### src/rtl/fetch_pkg.sv
// fetch_pkg: shared types and defaults for the instruction fetch stage.
//   ADDR_W_DEF / INSTR_W_DEF : default PC and instruction widths
//   fetch_state_e            : fetch FSM states (ST_BOOT, ST_RUN)
//   fetch_entry_t            : queue entry {instr, pc} at default widths
package fetch_pkg;

    localparam int unsigned ADDR_W_DEF  = 9;
    localparam int unsigned INSTR_W_DEF = 32;

    typedef enum logic [0:0] {
        ST_BOOT = 1'b0,
        ST_RUN  = 1'b1
    } fetch_state_e;

    typedef struct packed {
        logic [INSTR_W_DEF-1:0] instr;
        logic [ADDR_W_DEF-1:0]  pc;
    } fetch_entry_t;

endpackage

### src/rtl/fetch_fifo.sv
// fetch_fifo: synchronous DEPTH-entry FIFO for tagged fetch results.
// Ports:
//   clock, reset : rising-edge clock, synchronous active-high reset
//   push, wdata  : write one entry
//   pop          : drop the head entry
//   flush        : empty the FIFO at the edge; wins over push
//   count        : current occupancy (0..DEPTH)
//   head         : entry at the read pointer
//   full, empty  : occupancy flags
module fetch_fifo #(
    parameter int unsigned WIDTH = 41,
    parameter int unsigned DEPTH = 4
) (
    input  logic                     clock,
    input  logic                     reset,
    input  logic                     push,
    input  logic                     pop,
    input  logic                     flush,
    input  logic [WIDTH-1:0]         wdata,
    output logic [$clog2(DEPTH):0]   count,
    output logic [WIDTH-1:0]         head,
    output logic                     full,
    output logic                     empty
);

    localparam int unsigned PTR_W = $clog2(DEPTH);
    localparam logic [PTR_W:0] PTR_ONE = {{PTR_W{1'b0}}, 1'b1};

    logic [WIDTH-1:0] mem_q [DEPTH];
    // Extra MSB distinguishes full from empty when the index bits match.
    logic [PTR_W:0]   wr_q;
    logic [PTR_W:0]   rd_q;

    always_ff @(posedge clock) begin
        if (reset || flush) begin
            wr_q <= '0;
            rd_q <= '0;
        end else begin
            if (push) begin
                wr_q <= wr_q + PTR_ONE;
            end
            if (pop) begin
                rd_q <= rd_q + PTR_ONE;
            end
        end
    end

    always_ff @(posedge clock) begin
        if (push && !flush && !reset) begin
            mem_q[wr_q[PTR_W-1:0]] <= wdata;
        end
    end

    always_comb begin
        count = wr_q - rd_q;
        empty = (wr_q == rd_q);
        full  = (wr_q[PTR_W] != rd_q[PTR_W]) && (wr_q[PTR_W-1:0] == rd_q[PTR_W-1:0]);
        head  = mem_q[rd_q[PTR_W-1:0]];
    end

endmodule

### src/rtl/fetch_queue.sv
// fetch_queue: instruction fetch stage between the program counter and decode.
// Drives the counter (CE / load), issues instruction-memory reads, tags each
// response with its PC and buffers it for decode.
// Ports:
//   clock, reset        : rising-edge clock, synchronous active-high reset
//   pc                  : current counter value
//   pc_ce, pc_load      : counter enable / load
//   pc_load_addr        : counter load value (boot vector or redirect target)
//   imem_rd, imem_addr  : read strobe and address (address = pc)
//   imem_data           : read data, valid one cycle after imem_rd
//   redirect(_addr)     : branch/jump taken pulse and target
//   out_valid/out_ready : decode handshake
//   out_instr, out_pc   : head instruction and its PC
// Build option: FETCH_QUEUE_BYPASS_EN lets a response arriving at an empty queue
// drive out_* in the same cycle.
module fetch_queue
    import fetch_pkg::*;
#(
    parameter int unsigned       ADDR_W   = ADDR_W_DEF,
    parameter int unsigned       INSTR_W  = INSTR_W_DEF,
    parameter int unsigned       DEPTH    = 4,
    parameter logic [ADDR_W-1:0] RESET_PC = '0
) (
    input  logic               clock,
    input  logic               reset,
    input  logic [ADDR_W-1:0]  pc,
    output logic               pc_ce,
    output logic               pc_load,
    output logic [ADDR_W-1:0]  pc_load_addr,
    output logic               imem_rd,
    output logic [ADDR_W-1:0]  imem_addr,
    input  logic [INSTR_W-1:0] imem_data,
    input  logic               redirect,
    input  logic [ADDR_W-1:0]  redirect_addr,
    output logic               out_valid,
    input  logic               out_ready,
    output logic [INSTR_W-1:0] out_instr,
    output logic [ADDR_W-1:0]  out_pc
);

    localparam int unsigned CNT_W   = $clog2(DEPTH) + 1;
    localparam int unsigned ENTRY_W = INSTR_W + ADDR_W;

    fetch_state_e      state_q, state_d;
    logic              inflight_q;
    logic [ADDR_W-1:0] tag_q;

    logic              credit;
    logic              fetch;
    logic              redirect_run;
    logic              resp_live;
    logic              bypass;
    logic              push;
    logic              pop;
    logic [CNT_W-1:0]  count;
    logic [ENTRY_W-1:0] head;
    logic              full;
    logic              empty;

    // Conservative credit: a pop in this cycle does not free a slot yet.
    assign credit = (32'(count) + 32'(inflight_q)) < DEPTH;

    always_comb begin
        state_d      = state_q;
        pc_ce        = 1'b0;
        pc_load      = 1'b0;
        pc_load_addr = '0;
        imem_rd      = 1'b0;
        imem_addr    = pc;
        fetch        = 1'b0;
        redirect_run = 1'b0;
        if (!reset) begin
            unique case (state_q)
                ST_BOOT: begin
                    pc_ce        = 1'b1;
                    pc_load      = 1'b1;
                    pc_load_addr = RESET_PC;
                    state_d      = ST_RUN;
                end
                ST_RUN: begin
                    if (redirect) begin
                        redirect_run = 1'b1;
                        pc_ce        = 1'b1;
                        pc_load      = 1'b1;
                        pc_load_addr = redirect_addr;
                    end else if (credit) begin
                        fetch   = 1'b1;
                        imem_rd = 1'b1;
                        pc_ce   = 1'b1;
                    end
                end
                default: state_d = ST_BOOT;
            endcase
        end
    end

    // A redirect kills the response arriving in its own cycle.
    assign resp_live = inflight_q && !redirect_run && !reset;

`ifdef FETCH_QUEUE_BYPASS_EN
    assign bypass = resp_live && empty;
`else
    assign bypass = 1'b0;
`endif

    assign out_valid = !reset && !redirect_run && (!empty || bypass);
    assign pop       = out_valid && out_ready && !empty;
    assign push      = resp_live && !(bypass && out_ready);

    always_comb begin
        {out_instr, out_pc} = head;
        if (bypass) begin
            {out_instr, out_pc} = {imem_data, tag_q};
        end
    end

    always_ff @(posedge clock) begin
        if (reset) begin
            state_q    <= ST_BOOT;
            inflight_q <= 1'b0;
            tag_q      <= '0;
        end else begin
            state_q    <= state_d;
            inflight_q <= fetch;
            if (fetch) begin
                tag_q <= pc;
            end
        end
    end

    fetch_fifo #(
        .WIDTH (ENTRY_W),
        .DEPTH (DEPTH)
    ) u_fifo (
        .clock (clock),
        .reset (reset),
        .push  (push),
        .pop   (pop),
        .flush (redirect_run),
        .wdata ({imem_data, tag_q}),
        .count (count),
        .head  (head),
        .full  (full),
        .empty (empty)
    );

    // Credit accounting must never push into a full queue without a pop.
    always @(posedge clock) begin
        if (!reset && push && !pop) begin
            assert (!full);
        end
    end

endmodule

### config.mk
export PLATFORM = ihp-sg13g2
export DESIGN_NAME = fetch_queue
export DESIGN_NICKNAME = d
export VERILOG_FILES = /design/src/rtl/fetch_pkg.sv /design/src/rtl/fetch_fifo.sv /design/src/rtl/fetch_queue.sv
export SDC_FILE = /design/constraint.sdc
export NUM_CORES = 1
export LEC_CHECK = 0
export BUFFER_PORTS_ARGS = -buffer_cell sg13g2_buf_2
export CORE_MARGIN = 18
export CORE_UTILIZATION = 43
export CTS_CLUSTER_DIAMETER = 200
export DETAILED_ROUTE_END_ITERATION = 8
export PLACE_DENSITY = 0.73
export SETUP_SLACK_MARGIN = 0.2
export SYNTH_ARGS = -nofsm -noshare
export SYNTH_HDL_FRONTEND = slang
export SYNTH_SLANG_ARGS = --single-unit
### constraint.sdc
create_clock -name clock -period 1.27 [get_ports clock]
set_clock_uncertainty 0.2 [all_clocks]
set_input_delay 0.254 -clock clock [delete_from_list [all_inputs] [get_ports clock]]
set_output_delay 0.254 -clock clock [all_outputs]
set_load 0.01 [all_outputs]
==> results of run 1 <==
[power by group]
group / internal, mW / switching, mW / total, mW
clock: 3.77 / 1.82 / 5.59
sequential: 8.40 / 0.173 / 8.58
combinational: 0.916 / 0.511 / 1.43
total: 13.1 / 2.51 / 15.6
[final timing paths]
kind / start / slack [ns] / endpoint
hold reg to reg: u_fifo.mem_q[2][13] / 0.11 / u_fifo.mem_q[2][13]
setup reg to reg: u_fifo.wr_q[1] / -0.27 / tag_q[0]
setup / recovery: u_fifo.rd_q[1] / -0.54 / pc_ce
hold / removal: reset / 0.05 / tag_q[7]
[synth_stat cells]
| library cell | instances |
|---|---|
| a21oi_1 | 2 |
| nand3b_1 | 2 |
| buf_16 | 1 |
| tiehi | 1 |
| nand2_1 | 4 |
| nor4_2 | 1 |
| buf_8 | 1 |
| nand4_1 | 2 |
| nor2_1 | 10 |
| mux4_1 | 41 |
| nand2b_1 | 3 |
| o21ai_1 | 1 |
| nand2b_2 | 1 |
| buf_2 | 20 |
| xor2_1 | 5 |
| nor4_1 | 2 |
| buf_1 | 19 |
| nand3_1 | 2 |
| or2_1 | 1 |
| and2_1 | 10 |
| nor2b_1 | 11 |
| buf_4 | 2 |
| inv_1 | 4 |
| dfrbpq_1 | 183 |
| mux2_1 | 174 |
| xnor2_1 | 4 |
[layer usage]
layer / up-vias / GRT usage
Metal5: - / 0
Metal4: 0 / 0
Metal3: 11 / 0.121
Metal2: 2253 / 0.186
Metal1: 2792 / -
[per-stage QoR]
step	setup TNS, ns	area [µm²]
6_report	-30.74	22100
5_1_grt	-49.72	22100
4_1_cts	-24.73	21800
3_5_place_dp	-21.97	17900
3_3_place_gp	-20.99	17900
2_1_floorplan	-0.854	16700
[timing repair]
| action | CTS | global route |
|---|---|---|
| endpoints found under the setup margin | 234 | 234 |
| pin swaps | 17 | 6 |
| hold buffers | 44 | 0 |
| endpoints found under the hold margin | 144 | 0 |
| resized for setup | 108 | 27 |
| setup buffers | 26 | 3 |
[critical path: stages, from the launching register on]
cell      delay, ns
dfrbpq_1       0.19
xnor2_1        0.11
mux2_1         0.19
o21ai_1        0.16
buf_1          0.12
nor2_1         0.04
or2_1          0.10
buf_2          0.09
[state kept, by name, indices dropped and copies added (netlist names), named ones only]
| register | count |
|---|---|
| u_fifo.rd_q | 3 |
| tag_q | 9 |
| u_fifo.mem_q | 164 |
| u_fifo.wr_q | 3 |
| state_q | 1 |
| inflight_q | 1 |
[logic make-up after synthesis]
kind of cell,synth area share
other,0.000492
AO/OA/AOI/OAI,0.00185
multiplexers,0.320
XOR/XNOR,0.00886
buffers and inverters,0.0298
flip-flops,0.608
AND/OR/NAND/NOR,0.0306
[area by class of cell]
cell class              instances  area [µm²]  area share
tie cells                     183        1330      0.0601
clock inverters                 9        49.0     0.00222
multi-input cells             276        5380       0.243
inverters                       4        21.8    0.000985
repair buffers                271        4840       0.219
clock buffers                  50        1510      0.0684
flip-flops and latches        183        8970       0.406
==> results.txt, run 1 <==
drt first pass iters: 4
GP Congestion: 0.524
max-fanout violation count: 1
RSZ-0062 raised after global routing: true
vias in the first global route: 5875
clock sinks: 183
final hold violations: 0
Power Density: 706 nW/µm²
Layout Nets: 1022
TritonCTS clock tree: done
status: finished, violations left
PortBufs: 116
max-slew violations: 0
root buf cell: buf_8
number of distinct library cells after synthesis: 26
Mean Syn Cell Area: 29.1 µm²
Pleak: 942 nW
Placement Setup Slack: -0.214 ns
Initial Util: 0.440
drt wl/cell: 27.8 µm
Worst Tran Pin Value: 0.175 ns
CP arrival: 1.36 ns
post-DR vias/cell: 5.18
CTS max path bufs: 3
Syn Inst Count: 507
CP Capture Type: output pin
routed wire length on Metal4: 29 µm
Routed WL: 27100 µm
Seq/Total Area, Yosys: 0.608
Cell Area, Synth: 14700 µm²
R2R depth: 9
Max Cap Violations: 0
leading cell type in the layout, fill and taps excluded: tiehi
Startpoint Class: flop
DRC errors left: 0
antenna violations before repair: 0
Yosys top cell area share: 0.608
Clk Latency, worst-skew pair: 0.37 ns
first-pass GRT wire length: 41700 µm
DIE HEIGHT: 221 µm
hold slack: 0.0458 ns
failing checks: max-fanout violations, negative setup slack
chip width: 221 µm
largest net degree at the start of global routing: 17
Routed Metal2 length: 15300 µm
hold crit path type: in -> reg
Yosys reg bits: 183
Synth area leaders: dfrbpq_1 61%, mux2_1 21%, mux4_1 11%
global route total overflow: 0
Peak supply drop: 15600 µV
DR WL Metal3: 11800 µm
post-synth top area cell: dfrbpq_1
Tap Cells: 0
total track usage: 0.0751
Rows: 48
final non-filler cell total: 976
post-route ant nets: 0
Top Metal Used: Metal4
worst relative slew slack: 0.930
core area: 33500 µm²
number of diodes: 0
Util after Layout: 0.659
CTS buffer count: 49
clock-pin slew on the worst setup and hold paths: 0.03 ns
Ys Warns: 1
Area growth syn-to-layout: 49.9%
htree depth: 5
WP data required: 0.82 ns
IO Pins: 117
critical path peak fanout: 2
Fillers: 1430
share of cells above drive strength 1: 0.269
Worst Hold Path Cells: 4
placed instance count: 844
Die Area: 48900 µm²
Design Power: 15.6 mW
final setup fails: 232
commonest non-fill, non-tap cells in the layout: 183 x tiehi, 180 x dfrbpq_1, 174 x mux2_1
Peak Freq: 0.551 GHz
crit path kind: reg -> out
Vias: 5056
post-layout minimum cycle time: 1.81 ns
Final Cycle Share: 1.43
setup slack after layout: -0.544 ns
DPL Wire Length: 18900 µm
1st-iter DRT viols: 182
Note: power is estimated with default switching activity, not from simulation.
==> run 2, diff against run 1 <==
--- a/config.mk
+++ b/config.mk
@@ -5,12 +5,13 @@
 export SDC_FILE = /design/constraint.sdc
 export NUM_CORES = 1
 export LEC_CHECK = 0
+export ABC_AREA = 1
 export BUFFER_PORTS_ARGS = -buffer_cell sg13g2_buf_2
-export CORE_MARGIN = 18
+export CORE_MARGIN = 24
 export CORE_UTILIZATION = 43
 export CTS_CLUSTER_DIAMETER = 200
 export DETAILED_ROUTE_END_ITERATION = 8
-export PLACE_DENSITY = 0.73
+export PLACE_DENSITY = 0.72
 export SETUP_SLACK_MARGIN = 0.2
 export SYNTH_ARGS = -nofsm -noshare
 export SYNTH_HDL_FRONTEND = slang
==> run 2 against run 1 <==
Compared with the run above: the run still ends with max-fanout violations, negative setup slack unresolved; critical endpoint is now out_instr[22]; power decreased by 2.3%; non-clock buffer count increased by 98; critical path type unchanged; synthesized area rose by 5.2%; clock power grew 2%; wire length increased by 46%; flip-flop and latch count stayed put; hold slack improved by 0.036 ns; sequential share of layout area down 5.3 points.
==> results.txt, run 2 <==
vias in the first global route: 8087 (+38%)
worst path bufs/invs: 4 (+2)
antenna violations before repair: 0 (unchanged)
Clk Latency, worst-skew pair: 0.38 ns (about the same)
Routed Metal2 length: 21800 µm (+43%)
total track usage: 0.0807 (+0.00562)
global route total overflow: 0 (unchanged)
Critical Path Max Stage Delay: 0.25 ns (+0.06 ns)
Fillers: 1386 (-3.1%)
IO Pins: 117 (unchanged)
status: finished, violations left
critical path peak fanout: 8 (+6)
Syn Inst Count: 943 (+86%)
setup slack after layout: -0.442 ns (+0.102 ns)
leading cell type in the layout, fill and taps excluded: tiehi
drt first pass iters: 5 (+1)
commonest non-fill, non-tap cells in the layout: 183 x tiehi, 175 x dfrbpq_1, 165 x o21ai_1
Tap Cells: 0 (unchanged)
post-layout minimum cycle time: 1.71 ns (-0.102 ns)
DRC errors left: 0 (unchanged)
DPL Wire Length: 23800 µm (+26%)
Layout Nets: 1521 (+49%)
post-route ant nets: 0 (unchanged)
hold crit path type: in -> reg
Startpoint Class: flop
failing checks: max-fanout violations, negative setup slack
DR WL Metal3: 15900 µm (+35%)
DIE HEIGHT: 238 µm (+7.6%)
CP Capture Type: output pin
PortBufs: 116 (unchanged)
Rows: 49 (+2.1%)
first-pass GRT wire length: 54300 µm (+30%)
clock sinks: 183 (unchanged)
Pleak: 889 nW (-5.7%)
root buf cell: buf_8
Primary FF master, synth: dfrbpq_1
Top Family by Delay on Critical Path: buffers and inverters
Power Density: 599 nW/µm² (-15%)
WP data required: 0.82 ns (about the same)
Vias: 8259 (+63%)
Yosys reg bits: 183 (unchanged)
drt wl/cell: 26.9 µm (-3.4%)
share of cells above drive strength 1: 0.358 (+0.0881)
slowest CP cell: dfrbpq_2
Die Area: 56600 µm² (+16%)
Peak Freq: 0.584 GHz (+5.9%)
Util after Layout: 0.724 (+0.0646)
core area: 35100 µm² (+4.7%)
Worst Tran Pin Value: 0.230 ns (+0.0550 ns)
Area growth syn-to-layout: 63.9%
Initial Util: 0.442 (+0.00203)
number of distinct library cells after synthesis: 25 (-3.8%)
1st-iter DRT viols: 514 (+180%)
largest net degree at the start of global routing: 17 (unchanged)
worst relative slew slack: 0.908 (-0.0219)
critical-path cell list: buf_2, buf_8, buf_16, a21oi_1, a22oi_1, buf_2
Multi-input gate area: 6050 µm² (+12%)
routed wire length on Metal4: 1840 µm (+6300%)
Mean Syn Cell Area: 16.4 µm² (-43%)
Routed WL: 39600 µm (+46%)
CP arrival: 1.26 ns (-0.10 ns)
Cell Area, Synth: 15500 µm² (+5.2%)
top cells by count, synth: 279 x nand2_1, 183 x dfrbpq_1, 165 x o21ai_1
Final Cycle Share: 1.35 (-0.0802)
most frequent cell after synthesis: nand2_1
Yosys top cell area share: 0.578 (-0.0301)
chip width: 238 µm (+7.6%)
Largest register FFs: 164 (unchanged)
number of diodes: 0 (unchanged)
Ys Warns: 1 (unchanged)
max-slew violations: 0 (unchanged)
final setup fails: 232 (unchanged)
TritonCTS clock tree: done
post-DR vias/cell: 5.60 (+8.2%)
max-fanout violation count: 1 (unchanged)
crit path kind: reg -> out
post-synth top area cell: dfrbpq_1
CTS buffer count: 49 (unchanged)
Peak supply drop: 28500 µV (+82%)
Setup TNS: -35.01 ns (-4.27 ns)
register area: 8980 µm² (+0.10%)
Max Cap Violations: 0 (unchanged)
GP Congestion: 0.587 (+12%)
RSZ-0062 raised after global routing: true
cell mode on critical path: buf_2
Synth area leaders: dfrbpq_1 58%, nand2_1 13%, o21ai_1 9.7%
Seq/Total Area, Yosys: 0.578 (-0.0301)
clock-pin slew on the worst setup and hold paths: 0.03 ns (about the same)
htree depth: 5 (unchanged)
final hold violations: 0 (unchanged)
CTS max path bufs: 3 (unchanged)
-- run 2: worst paths after layout --
check | depth (start not counted) | from | endpoint | slack (ns)
max | 6 | flop | out_instr[22] | -0.44
min | 5 | reset | u_fifo.rd_q[2] | 0.08
max reg2reg | 10 | state_q | u_fifo.mem_q[2][17] | -0.20
min reg2reg | 2 | u_fifo.mem_q[3][8] | u_fifo.mem_q[3][8] | 0.09
-- run 2: cells by family (layout without fill, tap and decap cells) --
family	count (synthesis)	count (layout)	synth area share
buf+inv	131	480	0.0789
xor+xnor	7	7	0.00655
simple gates	329	329	0.160
compound gates	292	292	0.176
other cells	1	183	0.000468
flops	183	183	0.578
-- run 2: cell type report --
cell class                      count  area share
Clock buffer                       49      0.0592
Clock inverter                      9     0.00193
Sequential cell                   183       0.353
Timing Repair Buffer              369       0.283
Inverter                           53      0.0122
Tie cell                          183      0.0523
Multi-Input combinational cell    628       0.238
-- run 2: repair_timing --
action                     CTS  global route
hold buffers                44             0
hold endpoints to repair   143             0
pin swaps                   58            50
setup buffers               37            20
setup endpoints to repair  235           236
gates resized for setup    246           199
-- run 2: tightest hold or removal path, stage by stage --
cell     delay [ns]
buf_2          0.07
nor2_2         0.04
buf_1          0.11
nand4_1        0.08
a21oi_2        0.06
-- run 2: metal layers --
metal | share of wire | vias up | global-route usage
Metal5 | 0 | - | 0
Metal4 | 0.047 | 0 | 0.00143
Metal3 | 0.40 | 276 | 0.127
Metal2 | 0.55 | 3815 | 0.203
Metal1 | - | 4168 | -
-- run 2: per-stage QoR --
| stage | hold slack, ns | power (mW) | setup WS, ns | std cells | cell area (µm²) |
|---|---|---|---|---|---|
| 4_1_cts | 0.0428 | 15.1 | -0.415 | 1454 | 23300 |
| 5_1_grt | 0.0703 | 15.6 | -0.554 | 1474 | 25400 |
| 6_report | 0.0817 | 15.2 | -0.442 | 1474 | 25400 |
| 3_5_place_dp | 0.0797 | 9.35 | -0.197 | 1315 | 18900 |
| 3_3_place_gp | 0.0763 | 9.32 | -0.144 | 1315 | 18900 |
| 2_1_floorplan | 0.0668 | 8.88 | 0.0374 | 1125 | 17100 |
-- run 2: power breakdown --
group / switching (mW) / internal [mW]
Sequential: 0.150 / 8.23
Clock: 1.91 / 3.76
Combinational: 0.602 / 0.572
